[src/rtl/pipe_pkg.sv]
// Shared pipeline types: decoder control word, opcodes, register constants.
// Imported by the ID/EX stage and its hazard unit.
package pipe_pkg;

  typedef struct packed {
    logic       reg_write;
    logic       reg_dst;
    logic       alu_src;
    logic       mem_read;
    logic       mem_write;
    logic       mem_to_reg;
    logic       branch;
    logic       jump;
    logic [1:0] imm_src;
  } ctrl_t;

  localparam logic [6:0] OP_R      = 7'b0110011;
  localparam logic [6:0] OP_LOAD   = 7'b0000011;
  localparam logic [6:0] OP_ALUI   = 7'b0010011;
  localparam logic [6:0] OP_STORE  = 7'b0100011;
  localparam logic [6:0] OP_BRANCH = 7'b1100011;
  localparam logic [6:0] OP_JAL    = 7'b1101111;
  localparam logic [6:0] OP_JALR   = 7'b1100111;

  localparam logic [4:0] REG_ZERO  = 5'd0;

endpackage

[src/rtl/id_ex_hazard_unit.sv]
// Load-use hazard detect: instruction in ID reads the rd of a load in EX.
// Purely combinational; flush gating is applied by the stage.
module id_ex_hazard_unit
  import pipe_pkg::*;
(
  input  logic       id_valid,
  input  logic [6:0] id_opcode,
  input  logic       id_jump,
  input  logic       id_reg_dst,
  input  logic       id_mem_write,
  input  logic       id_branch,
  input  logic [4:0] id_rs1,
  input  logic [4:0] id_rs2,
  input  logic       ex_valid,
  input  logic       ex_mem_read,
  input  logic [4:0] ex_rd,
  output logic       hazard
);

  logic use_rs1;
  logic use_rs2;
  logic hit_rs1;
  logic hit_rs2;
  logic ex_load;

  // JAL carries no rs1; its rs1 bit-field is immediate bits
  assign use_rs1 = ~(id_jump & (id_opcode == OP_JAL));
  assign use_rs2 = id_reg_dst | id_mem_write | id_branch;

  assign hit_rs1 = use_rs1 & (id_rs1 == ex_rd);
  assign hit_rs2 = use_rs2 & (id_rs2 == ex_rd);

  assign ex_load = ex_valid & ex_mem_read & (ex_rd != REG_ZERO);

  assign hazard = ex_load & id_valid & (hit_rs1 | hit_rs2);

endmodule

[src/rtl/id_ex_stage.sv]
// ID/EX pipeline register with valid/ready handshake, branch flush,
// single-bubble load-use interlock and saturating bubble counter.
module id_ex_stage
  import pipe_pkg::*;
#(
  parameter int XLEN  = 32,
  parameter int CNT_W = 16
) (
  input  logic             clk,
  input  logic             rst,
  input  logic             id_valid,
  output logic             id_ready,
  input  logic [6:0]       id_opcode,
  input  ctrl_t            id_ctrl,
  input  logic [4:0]       id_rs1,
  input  logic [4:0]       id_rs2,
  input  logic [4:0]       id_rd,
  input  logic [XLEN-1:0]  id_rs1_data,
  input  logic [XLEN-1:0]  id_rs2_data,
  input  logic [XLEN-1:0]  id_imm,
  input  logic [XLEN-1:0]  id_pc,
  input  logic             flush,
  output logic             ex_valid,
  input  logic             ex_ready,
  output ctrl_t            ex_ctrl,
  output logic [4:0]       ex_rs1,
  output logic [4:0]       ex_rs2,
  output logic [4:0]       ex_rd,
  output logic [XLEN-1:0]  ex_rs1_data,
  output logic [XLEN-1:0]  ex_rs2_data,
  output logic [XLEN-1:0]  ex_imm,
  output logic [XLEN-1:0]  ex_pc,
  output logic             hazard_stall,
  output logic [CNT_W-1:0] bubble_cnt
);

  logic adv;
  logic hazard;

  id_ex_hazard_unit u_hazard (
    .id_valid     (id_valid),
    .id_opcode    (id_opcode),
    .id_jump      (id_ctrl.jump),
    .id_reg_dst   (id_ctrl.reg_dst),
    .id_mem_write (id_ctrl.mem_write),
    .id_branch    (id_ctrl.branch),
    .id_rs1       (id_rs1),
    .id_rs2       (id_rs2),
    .ex_valid     (ex_valid),
    .ex_mem_read  (ex_ctrl.mem_read),
    .ex_rd        (ex_rd),
    .hazard       (hazard)
  );

  assign adv          = ~ex_valid | ex_ready;
  assign hazard_stall = hazard & ~flush;
  // flush always drains decode, even while EX is held
  assign id_ready     = flush | (adv & ~hazard);

  always_ff @(posedge clk) begin
    if (rst) begin
      ex_valid    <= 1'b0;
      ex_ctrl     <= '0;
      ex_rs1      <= '0;
      ex_rs2      <= '0;
      ex_rd       <= '0;
      ex_rs1_data <= '0;
      ex_rs2_data <= '0;
      ex_imm      <= '0;
      ex_pc       <= '0;
      bubble_cnt  <= '0;
    end else if (flush) begin
      ex_valid    <= 1'b0;
      ex_ctrl     <= '0;
      ex_rs1      <= '0;
      ex_rs2      <= '0;
      ex_rd       <= '0;
      ex_rs1_data <= '0;
      ex_rs2_data <= '0;
      ex_imm      <= '0;
      ex_pc       <= '0;
    end else if (adv) begin
      if (hazard) begin
        ex_valid    <= 1'b0;
        ex_ctrl     <= '0;
        ex_rs1      <= '0;
        ex_rs2      <= '0;
        ex_rd       <= '0;
        ex_rs1_data <= '0;
        ex_rs2_data <= '0;
        ex_imm      <= '0;
        ex_pc       <= '0;
        if (bubble_cnt != '1) begin
          bubble_cnt <= bubble_cnt + 1'b1;
        end
      end else if (id_valid) begin
        ex_valid    <= 1'b1;
        ex_ctrl     <= id_ctrl;
        ex_rs1      <= id_rs1;
        ex_rs2      <= id_rs2;
        ex_rd       <= id_rd;
        ex_rs1_data <= id_rs1_data;
        ex_rs2_data <= id_rs2_data;
        ex_imm      <= id_imm;
        ex_pc       <= id_pc;
      end else begin
        ex_valid <= 1'b0;
        ex_ctrl  <= '0;
      end
    end
  end

endmodule

[config.mk]
export PLATFORM = asap7
export DESIGN_NAME = id_ex_stage
export DESIGN_NICKNAME = d
export VERILOG_FILES = /design/src/rtl/pipe_pkg.sv /design/src/rtl/id_ex_hazard_unit.sv /design/src/rtl/id_ex_stage.sv
export SDC_FILE = /design/constraint.sdc
export NUM_CORES = 1
export LEC_CHECK = 0
export ABC_CLOCK_PERIOD_IN_PS = 890
export BUFFER_PORTS_ARGS = -buffer_cell BUFx2_ASAP7_75t_R
export CORE_MARGIN = 1.2
export CORE_UTILIZATION = 54
export CORNER = TC
export CTS_BUF_LIST = BUFx16f_ASAP7_75t_R
export DETAILED_ROUTE_END_ITERATION = 10
export GPL_ROUTABILITY_DRIVEN = 0
export PLACE_DENSITY = 0.95
export SKIP_CTS_REPAIR_TIMING = 1
export SLEW_MARGIN = 20
export SYNTH_ARGS = -nofsm -noshare
export SYNTH_HDL_FRONTEND = slang
export SYNTH_HIERARCHICAL = 1
export SYNTH_MINIMUM_KEEP_SIZE = 0
export SYNTH_SLANG_ARGS = --single-unit
[constraint.sdc]
# times in ps, capacitances in fF
create_clock -name clk -period 890 [get_ports clk]
set_input_delay 222.5 -clock clk [delete_from_list [all_inputs] [get_ports clk]]
set_output_delay 222.5 -clock clk [all_outputs]
set_load 5 [all_outputs]
# Word level (Yosys, flattened, before mapping)
# Index checks and enable logic that the tools add are counted.
# totals
regBits,170
latch_bits,0
ram_bits,0
mem_bits_ro,0
out_inout_bits,172
memories,0
# classes
addsub,1
multipliers,0
n_div,0
magnitude_cmp,0
n_eq_ne,4
shifts,0
muxes,18
bitwise_logic,18
n_reduce_logical,5
# op_table
op,n
2-to-1 mux 32 bit,8
2-to-1 mux 5 bit,6
2-to-1 mux 10 bit,2
"adder 16 x 1 -> 16 bit, second input constant",1
"inequality test 16 bit, second input constant",1
== test 5 bit,2
AND 1 bit,9
"== test 7 bit, second input constant",1
bitwise OR 1 bit,5
nonzero test 5 bit,1
NOT 1 bit,4
AND reduction 4 bit,1
2-to-1 mux 1 bit,2
AND reduction 2 bit,1
nonzero test 2 bit,1
OR reduction 2 bit,1

# Longest topological paths before layout
# Gate-level depths: netlist (run 1).
# logic_depth
depth_word,9
ltp_mapped,11
mapped_depth_nobuf,10

# Modules after synthesis
# Netlist (run 1), hierarchy kept.
# modules_own_cells
mod,n_inst,cells_per_inst,area_per_inst_um2,seq_area_each_um2
id_ex_stage,1,766,101.506,49.572
id_ex_hazard_unit,1,22,2.814,0.000

# Worst setup path before layout (run 1)
# No wires, ideal clock.
# synth_path
kind,input-to-output
start,input port id_rs1[1]
end,output port id_ready
arrival_time_ps,398.5
t_required_ps,667.5
path_slack_ps,269.0
cell_stages,6
path_cell_list,XOR2x2 > OR3x1 > OR4x1 > AOI21x1 > INVx1 > AO21x1
# synth_between
elab_chain_len,7
# synth_rtl
item,line_no,source
"start, declared",id_ex_stage.sv:15,"input logic [4:0] id_rs1,"
== test 5 bit,id_ex_hazard_unit.sv:30,assign hit_rs1 = use_rs1 & (id_rs1 == ex_rd);
AND 1 bit,id_ex_hazard_unit.sv:30,
bitwise OR 1 bit,id_ex_hazard_unit.sv:35,assign hazard = ex_load & id_valid & (hit_rs1 | hit_rs2);
AND 1 bit,id_ex_hazard_unit.sv:35,
via hazard,id_ex_stage.sv:38,logic hazard;
NOT 1 bit,id_ex_stage.sv:58,assign id_ready = flush | (adv & ~hazard);
AND 1 bit,id_ex_stage.sv:58,
bitwise OR 1 bit,id_ex_stage.sv:58,
"end, declared",id_ex_stage.sv:12,"output logic id_ready,"
# The timed path passes the listed nets, and every way through them passes these cells.

# Worst setup path in the final report (run 1)
# layout_path
start,input port id_rs1[3]
end,output port id_ready
# The elaborated chain is that of the path after synthesis.

==> impl_summary.log, run 1 <==
[metrics] Antenna Cells: 0
[metrics] largest stage delay on the critical path: 42 ps
[metrics] Chip Height: 16.3 µm
[metrics] hold path cells: 1
[metrics] critical path's slowest cell: OR4x1
[metrics] achievable frequency: 1.50 GHz
[metrics] latest clock arrival within the worst-skew pair: 61 ps
[metrics] r2r worst-path depth: 10
[metrics] proportion of total power due to net switching: 0.249
[metrics] post-route clock skew: 7.78 ps
[metrics] number of cells produced by synthesis: 788
[metrics] Detail Route M4 WL: 438 µm
[metrics] setup TNS: 0 ps
[metrics] via density per instance: 6.62
[metrics] Pleak: 127 nW
[metrics] max-cap violation count: 0
[metrics] peak supply drop: 1.90 mV
[metrics] worst hold path type: reg -> reg
[metrics] Crit path top cell by count: BUFx2
[metrics] sequential group share of total power: 0.416
[metrics] Reg clk slew, reported paths: 17 ps
[metrics] Synthesized Nets: 953
[metrics] I/O pin count: 337
[metrics] Synth async-reset ratio: 0
[metrics] cell class contributing the biggest share of worst-path delay: simple AND/OR/NAND/NOR gates
[metrics] share of post-route cells with drive strength above 1: 0.503
[metrics] setup repair after global routing missed its margin: no
[metrics] relative contribution of combinational cells to total power: 0.118
[metrics] detail-routed net length per standard cell: 2.12 µm
[metrics] TritonCTS clock tree: done
[metrics] part of the Yosys area used for sequential elements: 0.475
[metrics] IO buf count: 336
[metrics] data required time of the worst path: 668 ps
[metrics] nature of the critical path endpoint: output pin
[metrics] initial core utilization: 0.559
[metrics] Num CTS Buffers: 17
[metrics] CTS Sinks: 170
[metrics] routed vias: 8015
[metrics] result of the run: finished clean
[metrics] Detailed Routing Iterations Pass 1: 4
[metrics] YS warnings: 33
[metrics] crit path buf inv count: 3
[metrics] standard-cell rows: 50
[metrics] total power of the final layout: 0.000571 W
[metrics] Hold Violations, Final: 0
[metrics] worst hold slack: 62.5 ps
[metrics] total detailed-routing wirelength: 2.57 mm
[metrics] endpoints failing setup: 0
[metrics] mean instance size in the synthesized netlist: 0.132 µm²
[metrics] slew at the pin closest to its max-slew limit: 233 ps
[metrics] H-tree Lvls: 4
[metrics] reported net switching power: 0.000142 W
[metrics] residual antenna-violating net count after detailed routing: 0
[metrics] share of the clock period used by the worst path after layout: 0.751
[metrics] via count of the first global-routing pass: 7593
[metrics] first-pass GRT wire length: 3.89 mm
[metrics] chain of cells forming the critical path: BUFx2 -> XOR2x1 -> OR3x1 -> OR4x1 -> AOI21x1 -> INVx1 -> AO21x1 -> BUFx2
[metrics] cell area after synthesis: 104 µm²
[metrics] Max clock buf depth: 2
[metrics] net total in the final layout: 1263
[metrics] die area: 266 µm²
[metrics] data arrival time at the worst-slack endpoint: 446 ps
[metrics] post-route DRC violation count: 0
[metrics] top layer used by detailed routing: M5
[metrics] max-slew headroom at the worst pin: 0.273
[metrics] highest net fanout along the worst path: 6
[metrics] relative area change from synthesis to final layout: 31.3%
[metrics] WS Path Type: in -> out
[metrics] core region area: 187 µm²
[metrics] clk root buf: BUFx16f
[metrics] min cycle time layout: 668 ps
[metrics] Pint: 0.000429 W
[metrics] Post-synth top flop: DFFHQNx1
[metrics] Startpoint Class: primary input
[metrics] M3 wirelength from detailed routing: 1.09 mm
[metrics] number of unique standard cell types used by synthesis: 28
[metrics] relative contribution of the clock network to total power: 0.466
[metrics] stages on the worst setup path: 8
[metrics] M2 routed wirelength after detailed routing: 862 µm
[metrics] initial drt markers: 235
[metrics] FF+latch count, synth: 170
[metrics] largest net degree at the start of global routing: 79
[metrics] All-Layer GR Usage: 0.114
[metrics] Final HPWL DP: 1.93 mm
[metrics] Power Dens Cells: 4170 nW/µm²
[metrics] die extent in x: 16.3 µm
[metrics] gr ovfl total: 0
[metrics] max-slew violation count: 0
## per-layer routing
layer,up-vias,track usage
M7,-,0
M6,0,0
M4,152,0.0688
M1,3150,-
M5,0,0.0451
M3,640,0.205
M2,4073,0.246
## cells in the final DEF, fill, tap and decap left out, types with 5 or more instances in the layout
master	count
OR2x2	5
OAI21x1	8
DFFHQNx1	170
INVx1	177
OR4x1	6
NOR2x1	6
BUFx2	336
OA211x2	7
BUFx16f	20
AND2x2	159
AO21x1	5
AO22x1	153
OR3x1	9
XOR2x2	9
## cells by family (layout without fill, tap and decap cells)
logic type | count (synthesis) | after routing | synth area share
simple gates | 199 | 199 | 0.171
buf+inv | 226 | 549 | 0.110
xor+xnor | 14 | 14 | 0.0218
compound gates | 179 | 179 | 0.221
flops | 170 | 170 | 0.475
## Yosys cell counts, drive strengths merged (4+ instances only)
| master | number | area [µm²] |
|---|---|---|
| AO22 | 153 | 20.1 |
| AO21 | 5 | 0.437 |
| XNOR2 | 4 | 0.656 |
| AND3 | 4 | 0.365 |
| AOI21 | 4 | 0.467 |
| BUF | 51 | 3.86 |
| AND2 | 159 | 13.9 |
| OA211 | 7 | 0.816 |
| OAI21 | 8 | 0.933 |
| XOR2 | 10 | 1.62 |
| OR4 | 6 | 0.612 |
| NOR2 | 6 | 0.525 |
| DFFHQN | 170 | 49.6 |
| INV | 175 | 7.65 |
| OR3 | 9 | 0.787 |
| OR2 | 5 | 0.437 |
## power by group through the flow
stage	Combinational, W	Sequential, W	Clock, W
2_1_floorplan	0.0000449	0.000244	0
3_3_place_gp	0.0000663	0.000244	0
3_5_place_dp	0.0000668	0.000244	0
4_1_cts	0.0000674	0.000238	0.000268
5_1_grt	0.0000705	0.000237	0.000274
6_report	0.0000674	0.000238	0.000266
## path summary, 6_finish.rpt
kind | start | to | slack, ps
hold / removal | bubble_cnt[15] | bubble_cnt[15] | 62
setup reg to reg | ex_rd[4] | ex_ctrl[3] | 405
hold reg to reg | bubble_cnt[15] | bubble_cnt[15] | 62
setup / recovery | id_rs1[3] | id_ready | 222
## final cells by class
| cell class | instances | area (µm²) |
|---|---|---|
| Fill cell | 794 | 49.7 |
| Sequential cell | 170 | 49.6 |
| Multi-Input combinational cell | 392 | 43.2 |
| Timing Repair Buffer | 342 | 25.1 |
| Inverter | 175 | 7.65 |
| Clock buffer | 20 | 6.42 |
| Tap cell | 100 | 2.92 |
| Clock inverter | 12 | 2.04 |
## state kept, by name, indices dropped and copies added (netlist names)
| name | flops |
|---|---|
| ex_valid | 1 |
| ex_pc | 32 |
| ex_imm | 32 |
| ex_rs2 | 5 |
| bubble_cnt | 16 |
| ex_rs1_data | 32 |
| ex_ctrl | 10 |
| ex_rs2_data | 32 |
| ex_rd | 5 |
| ex_rs1 | 5 |
## per-stage QoR
step,instance area (µm²),setup slack [ps],utilization,cells
2_1_floorplan,104,269,-,788
3_3_place_gp,129,226,0.689,1179
3_5_place_dp,129,223,0.689,1179
4_1_cts,137,223,0.734,1211
5_1_grt,137,214,0.734,1211
6_report,137,222,0.734,1211
(Power assumes the default switching activity.)
==> inputs of run 2 (changes only) <==
--- a/config.mk
+++ b/config.mk
@@ -5,15 +5,15 @@
 export SDC_FILE = /design/constraint.sdc
 export NUM_CORES = 1
 export LEC_CHECK = 0
-export ABC_CLOCK_PERIOD_IN_PS = 890
+export ABC_CLOCK_PERIOD_IN_PS = 540
 export BUFFER_PORTS_ARGS = -buffer_cell BUFx2_ASAP7_75t_R
 export CORE_MARGIN = 1.2
-export CORE_UTILIZATION = 54
+export CORE_UTILIZATION = 45
 export CORNER = TC
 export CTS_BUF_LIST = BUFx16f_ASAP7_75t_R
 export DETAILED_ROUTE_END_ITERATION = 10
 export GPL_ROUTABILITY_DRIVEN = 0
-export PLACE_DENSITY = 0.95
+export PLACE_DENSITY = 0.87
 export SKIP_CTS_REPAIR_TIMING = 1
 export SLEW_MARGIN = 20
 export SYNTH_ARGS = -nofsm -noshare
==> constraint.sdc (replaced) <==
# times in ps, capacitances in fF
create_clock -name clk -period 540 [get_ports clk]
set_input_delay 135 -clock clk [delete_from_list [all_inputs] [get_ports clk]]
set_output_delay 135 -clock clk [all_outputs]
set_load 5 [all_outputs]
==> impl_summary.log, run 2 (synthesis results as in run 1) <==
[metrics] result of the run: complete, but fails checks
[metrics] failing checks: max-slew violations
[metrics] via density per instance: 6.44
[metrics] first-pass GRT wire length: 3.79 mm
[metrics] core region area: 225 µm²
[metrics] Hold Crit Start: bubble_cnt[15]
[metrics] endpoints failing setup: 0
[metrics] peak supply drop: 3.07 mV
[metrics] largest net degree at the start of global routing: 155
[metrics] Final HPWL DP: 1.86 mm
[metrics] reg2reg end: ex_rs1_data[1]
[metrics] Detailed Routing Iterations Pass 1: 4
[metrics] max-slew headroom at the worst pin: -0.192
[metrics] residual antenna-violating net count after detailed routing: 0
[metrics] net total in the final layout: 1263
[metrics] setup repair after global routing missed its margin: no
[metrics] slew at the pin closest to its max-slew limit: 381 ps
[metrics] I/O pin count: 337
[metrics] achievable frequency: 2.04 GHz
[metrics] post-route DRC violation count: 0
[metrics] max-slew violation count: 75
[metrics] All-Layer GR Usage: 0.0949
[metrics] die extent in x: 17.6 µm
[metrics] gr ovfl total: 0
[metrics] Hold Violations, Final: 0
[metrics] initial drt markers: 196
[metrics] data arrival time at the worst-slack endpoint: 356 ps
[metrics] Power Dens Cells: 6790 nW/µm²
[metrics] IO buf count: 336
[metrics] share of the clock period used by the worst path after layout: 0.909
[metrics] most frequent standard cell in the layout excluding fill and tap cells: BUFx2
[metrics] max-cap violation count: 0
[metrics] Startpoint Class: primary input
[metrics] via count of the first global-routing pass: 7588
[metrics] clk root buf: BUFx16f
[metrics] total power of the final layout: 0.000929 W
[metrics] worst flop-to-flop path startpoint: ex_rd[1]
[metrics] routed vias: 7848
[metrics] Num CTS Buffers: 17
[metrics] initial core utilization: 0.463
[metrics] setup TNS: 0 ps
[metrics] Reg clk slew, reported paths: 15 ps
[metrics] relative area change from synthesis to final layout: 31.2%
[metrics] r2r worst-path depth: 10
[metrics] H-tree Lvls: 4
[metrics] post-route clock skew: 7.07 ps
[metrics] Placed Cells incl. Taps: 1189
[metrics] total detailed-routing wirelength: 2.49 mm
[metrics] highest net fanout along the worst path: 6
[metrics] CTS Sinks: 170
[metrics] share of post-route cells with drive strength above 1: 0.503
[metrics] end point of the most critical hold path: bubble_cnt[15]
[metrics] standard-cell rows: 55
[metrics] min cycle time layout: 491 ps
[metrics] nature of the critical path endpoint: output pin
[metrics] non-filler cells, final: 1219
[metrics] detail-routed net length per standard cell: 2.04 µm
[metrics] Antenna Cells: 0
[metrics] final standard cell utilization of the core: 0.607
[metrics] data required time of the worst path: 405 ps
[metrics] Max clock buf depth: 2
[metrics] worst hold path type: reg -> reg
[metrics] Chip Height: 17.6 µm
[metrics] die area: 311 µm²
[metrics] WS Path Type: in -> out
[metrics] Pleak: 127 nW
[metrics] top library cells by usage in the layout, fill and taps aside: BUFx2, INVx1, DFFHQNx1, AND2x2, AO22x1
[metrics] TritonCTS clock tree: done
[metrics] hold path cells: 1
[metrics] latest clock arrival within the worst-skew pair: 61 ps
[metrics] reg-to-reg setup timing slack: 124 ps
==> run 2: cell count changes in the layout (fill, tap and decap cells not counted), sizes merged <==
cell,change
INV,-1
CKINVDC,-1
==> run 2: through the flow <==
stage               hold slack (ps)  instance area, µm²  setup WS (ps)
floorplan                      58.6                 104           94.0
global placement               62.8                 129           50.9
detailed placement             63.5                 129           48.7
CTS                            63.9                 137           48.4
global route                   68.1                 137           41.7
finish                         63.5                 137           49.0
==> run 2: worst max-delay path, stage by stage <==
cell and delay, ps:
BUFx2 17, XOR2x2 27, OR3x1 28, OR4x1 41, AOI21x1 24, INVx1 26
AO21x1 28, BUFx2 28
==> run 2: area by class of cell <==
class / count / area, µm²
repair buffers: 342 / 25.3
clock inverters: 10 / 1.53
multi-input cells: 392 / 43.2
clock buffers: 20 / 6.42
inverters: 175 / 7.65
fillers: 1062 / 88.5
well taps: 110 / 3.21
flip-flops and latches: 170 / 49.6
==> run 2: how the worst max path moves through the flow <==
| stage | from | endpoint | slack [ps] | cells past startpoint |
|---|---|---|---|---|
| CTS | id_rs1[1] | id_ready | 48 | 8 |
| finish | id_rs1[1] | id_ready | 49 | 8 |
| floorplan | id_rs1[1] | id_ready | 94 | 6 |
| detailed placement | id_rs1[1] | bubble_cnt[12] | 49 | 10 |
| global placement | id_rs1[1] | id_ready | 51 | 8 |
| global route | id_rs1[1] | id_ready | 42 | 8 |
==> run 2: report_power, final <==
part / switching (W) / internal, W / total (W) / leakage [nW]
registers: 0.00000300 / 0.000389 / 0.000392 / 37.6
clock network: 0.000165 / 0.000262 / 0.000427 / 11.3
logic: 0.0000576 / 0.0000529 / 0.000111 / 77.8
total: 0.000226 / 0.000704 / 0.000929 / 127
==> run 2: per-layer routing <==
metal	wire length, µm	up-vias	track usage
M4	406	147	0.0627
M5	153	0	0.0368
M6	0	0	0
M2	889	3967	0.201
M1	-	3147	-
M7	0	-	0
M3	1040	587	0.170
==> inputs of run 3 (changes only) <==
--- a/config.mk
+++ b/config.mk
@@ -5,10 +5,11 @@
 export SDC_FILE = /design/constraint.sdc
 export NUM_CORES = 1
 export LEC_CHECK = 0
+export ABC_AREA = 1
 export ABC_CLOCK_PERIOD_IN_PS = 540
 export BUFFER_PORTS_ARGS = -buffer_cell BUFx2_ASAP7_75t_R
 export CORE_MARGIN = 1.2
-export CORE_UTILIZATION = 45
+export CORE_UTILIZATION = 46
 export CORNER = TC
 export CTS_BUF_LIST = BUFx16f_ASAP7_75t_R
 export DETAILED_ROUTE_END_ITERATION = 10
==> impl_summary.log, run 3 <==
[metrics] part of the Yosys area used for sequential elements: 0.425
[metrics] cell area after synthesis: 117 µm²
[metrics] Max clock buf depth: 2
[metrics] final standard cell utilization of the core: 0.599
[metrics] Num CTS Buffers: 17
[metrics] via count of the first global-routing pass: 7933
[metrics] data arrival time at the worst-slack endpoint: 302 ps
[metrics] routed vias: 8270
[metrics] nature of the critical path endpoint: output pin
[metrics] Chip Height: 18.3 µm
[metrics] peak supply drop: 3.22 mV
[metrics] cell type with the largest total area after synthesis: DFFHQNx1
[metrics] total detailed-routing wirelength: 2.69 mm
[metrics] post-route clock skew: 9.25 ps
[metrics] Synth async-reset ratio: 0
[metrics] r2r worst-path depth: 11
[metrics] most frequent standard cell in the layout excluding fill and tap cells: BUFx2
[metrics] relative area change from synthesis to final layout: 27.6%
[metrics] latest clock arrival within the worst-skew pair: 63 ps
[metrics] stages on the worst setup path: 8
[metrics] result of the run: finished clean
[metrics] endpoints failing setup: 0
[metrics] reg-to-reg setup timing slack: 124 ps
[metrics] post-route DRC violation count: 0
[metrics] largest net degree at the start of global routing: 133
[metrics] cell class contributing the biggest share of worst-path delay: buffers and inverters
[metrics] gr ovfl total: 0
[metrics] initial drt markers: 166
[metrics] worst hold path type: reg -> reg
[metrics] largest stage delay on the critical path: 33 ps
[metrics] die area: 336 µm²
[metrics] Final HPWL DP: 2.06 mm
[metrics] Power Dens Cells: 6290 nW/µm²
[metrics] first-pass GRT wire length: 4.17 mm
[metrics] highest net fanout along the worst path: 3
[metrics] chain of cells forming the critical path: BUFx2 -> XOR2x2 -> NOR2x1 -> NAND3x1 -> AOI21x1 -> INVx4 -> AO21x1 -> BUFx2
[metrics] net total in the final layout: 1326
[metrics] Post-synth top flop: DFFHQNx1
[metrics] Reg clk slew, reported paths: 13 ps
[metrics] clk root buf: BUFx16f
[metrics] detail-routed net length per standard cell: 2.08 µm
[metrics] Hold Violations, Final: 0
[metrics] number of cells produced by synthesis: 849
[metrics] share of post-route cells with drive strength above 1: 0.533
[metrics] max-slew violation count: 0
[metrics] residual antenna-violating net count after detailed routing: 0
[metrics] critical path's slowest cell: XOR2x2
[metrics] share of the clock period used by the worst path after layout: 0.810
[metrics] via density per instance: 6.42
[metrics] standard-cell rows: 58
[metrics] data required time of the worst path: 405 ps
[metrics] core region area: 249 µm²
[metrics] TritonCTS clock tree: done
[metrics] Detailed Routing Iterations Pass 1: 3
[metrics] number of unique standard cell types used by synthesis: 32
[metrics] Synthesized Nets: 1014
[metrics] YS warnings: 33
[metrics] All-Layer GR Usage: 0.0957
[metrics] FF+latch count, synth: 170
[metrics] H-tree Lvls: 4
[metrics] slew at the pin closest to its max-slew limit: 217 ps
[metrics] Antenna Cells: 0
[metrics] hold path cells: 1
[metrics] CTS Sinks: 170
[metrics] Pleak: 141 nW
[metrics] initial core utilization: 0.469
[metrics] achievable frequency: 2.29 GHz
[metrics] Crit path top cell by count: BUFx2
[metrics] max-slew headroom at the worst pin: 0.320
[metrics] Startpoint Class: primary input
[metrics] crit path buf inv count: 3
[metrics] Hold Crit Start: bubble_cnt[15]
[metrics] mean instance size in the synthesized netlist: 0.137 µm²
[metrics] die extent in x: 18.3 µm
[metrics] count leader, synth: INVx1
[metrics] I/O pin count: 337
[metrics] IO buf count: 336
[metrics] WS Path Type: in -> out
[metrics] commonest cells in the synthesized netlist: INVx1, DFFHQNx1, AND2x2
[metrics] top post-synthesis cells by area: DFFHQNx1, AO22x1, AND2x4
[metrics] count of fill cells added during filler insertion: 1166
[metrics] end point of the most critical hold path: bubble_cnt[15]
[metrics] fraction of post-synthesis cell area in the top cell type by area: 0.425
[metrics] setup repair after global routing missed its margin: no
[metrics] max-cap violation count: 0
[metrics] reg2reg end: ex_imm[3]
[metrics] setup TNS: 0 ps
[metrics] worst flop-to-flop path startpoint: ex_rd[0]
[metrics] min cycle time layout: 437 ps
[metrics] top library cells by usage in the layout, fill and taps aside: BUFx2, INVx1, DFFHQNx1, AND2x2, AO22x1
==> run 3: changes by cell type after synthesis, sizes merged, moves of 8 or more <==
cell / before / now
AOI21: 4 / 15
INV: 175 / 183
NAND2: 1 / 30
NOR2: 6 / 39
OAI21: 8 / 16
OR3: 9 / 1
==> run 3: logic make-up (layout without fill, tap and decap cells) <==
family | after synthesis | count (layout) | synth area share
xor+xnor | 12 | 12 | 0.0175
compound gates | 188 | 188 | 0.214
buf+inv | 235 | 559 | 0.116
flops | 170 | 170 | 0.425
simple gates | 244 | 244 | 0.228
==> run 3: cell type report <==
| cell class | instances | area (µm²) | share of cell area |
|---|---|---|---|
| repair buffers | 345 | 26.0 | 0.175 |
| multi-input cells | 444 | 53.6 | 0.360 |
| clock inverters | 13 | 2.36 | 0.0159 |
| well taps | 116 | 3.38 | 0.0227 |
| clock buffers | 18 | 5.77 | 0.0388 |
| inverters | 183 | 8.21 | 0.0552 |
| flip-flops and latches | 170 | 49.6 | 0.333 |
==> run 3: worst max path at each step <==
stage	startpoint	to	slack, ps
3_5_place_dp	id_rs2[1]	ex_imm[17]	102
3_3_place_gp	id_rs2[1]	id_ready	106
2_1_floorplan	id_rs2[1]	id_ready	141
5_1_grt	ex_rd[4]	id_ready	91
4_1_cts	ex_rd[4]	id_ready	97
6_report	id_rs2[1]	id_ready	103
==> run 3: power breakdown <==
| group | switching, W | total (W) | internal (W) |
|---|---|---|---|
| registers | 0.00000307 | 0.000392 | 0.000389 |
| clock network | 0.000176 | 0.000418 | 0.000242 |
| logic | 0.0000653 | 0.000126 | 0.0000609 |
| total | 0.000244 | 0.000936 | 0.000692 |
==> run 3: worst register-to-register path, stage by stage, from the launching register on <==
cell	delay [ps]
DFFHQNx1	50
INVx1	34
XOR2x1	32
NOR2x1	17
NAND3x1	21
AOI21x1	23
INVx4	14
AND3x1	31
BUFx10	29
BUFx24	44
AO22x1	82
AND2x2	21
==> run 3: through the flow <==
step | hold slack [ps] | std cells | area [µm²] | total power [W] | worst slack (ps)
finish | 59.3 | 1289 | 149 | 0.000936 | 103
global route | 61.8 | 1289 | 149 | 0.000957 | 91.3
CTS | 59.4 | 1288 | 148 | 0.000938 | 97.1
detailed placement | 59.4 | 1257 | 140 | 0.000527 | 102
global placement | 59.0 | 1257 | 140 | 0.000526 | 106
floorplan | 56.9 | 849 | 117 | 0.000494 | 141
==> run 3: routing by layer <==
layer	global-route usage	vias to the layer above	routed length [µm]
M5	0.0448	0	189
M3	0.167	572	1130
M2	0.202	4218	986
M1	-	3293	-
M6	0	0	0
M4	0.0633	187	383
M7	0	-	0
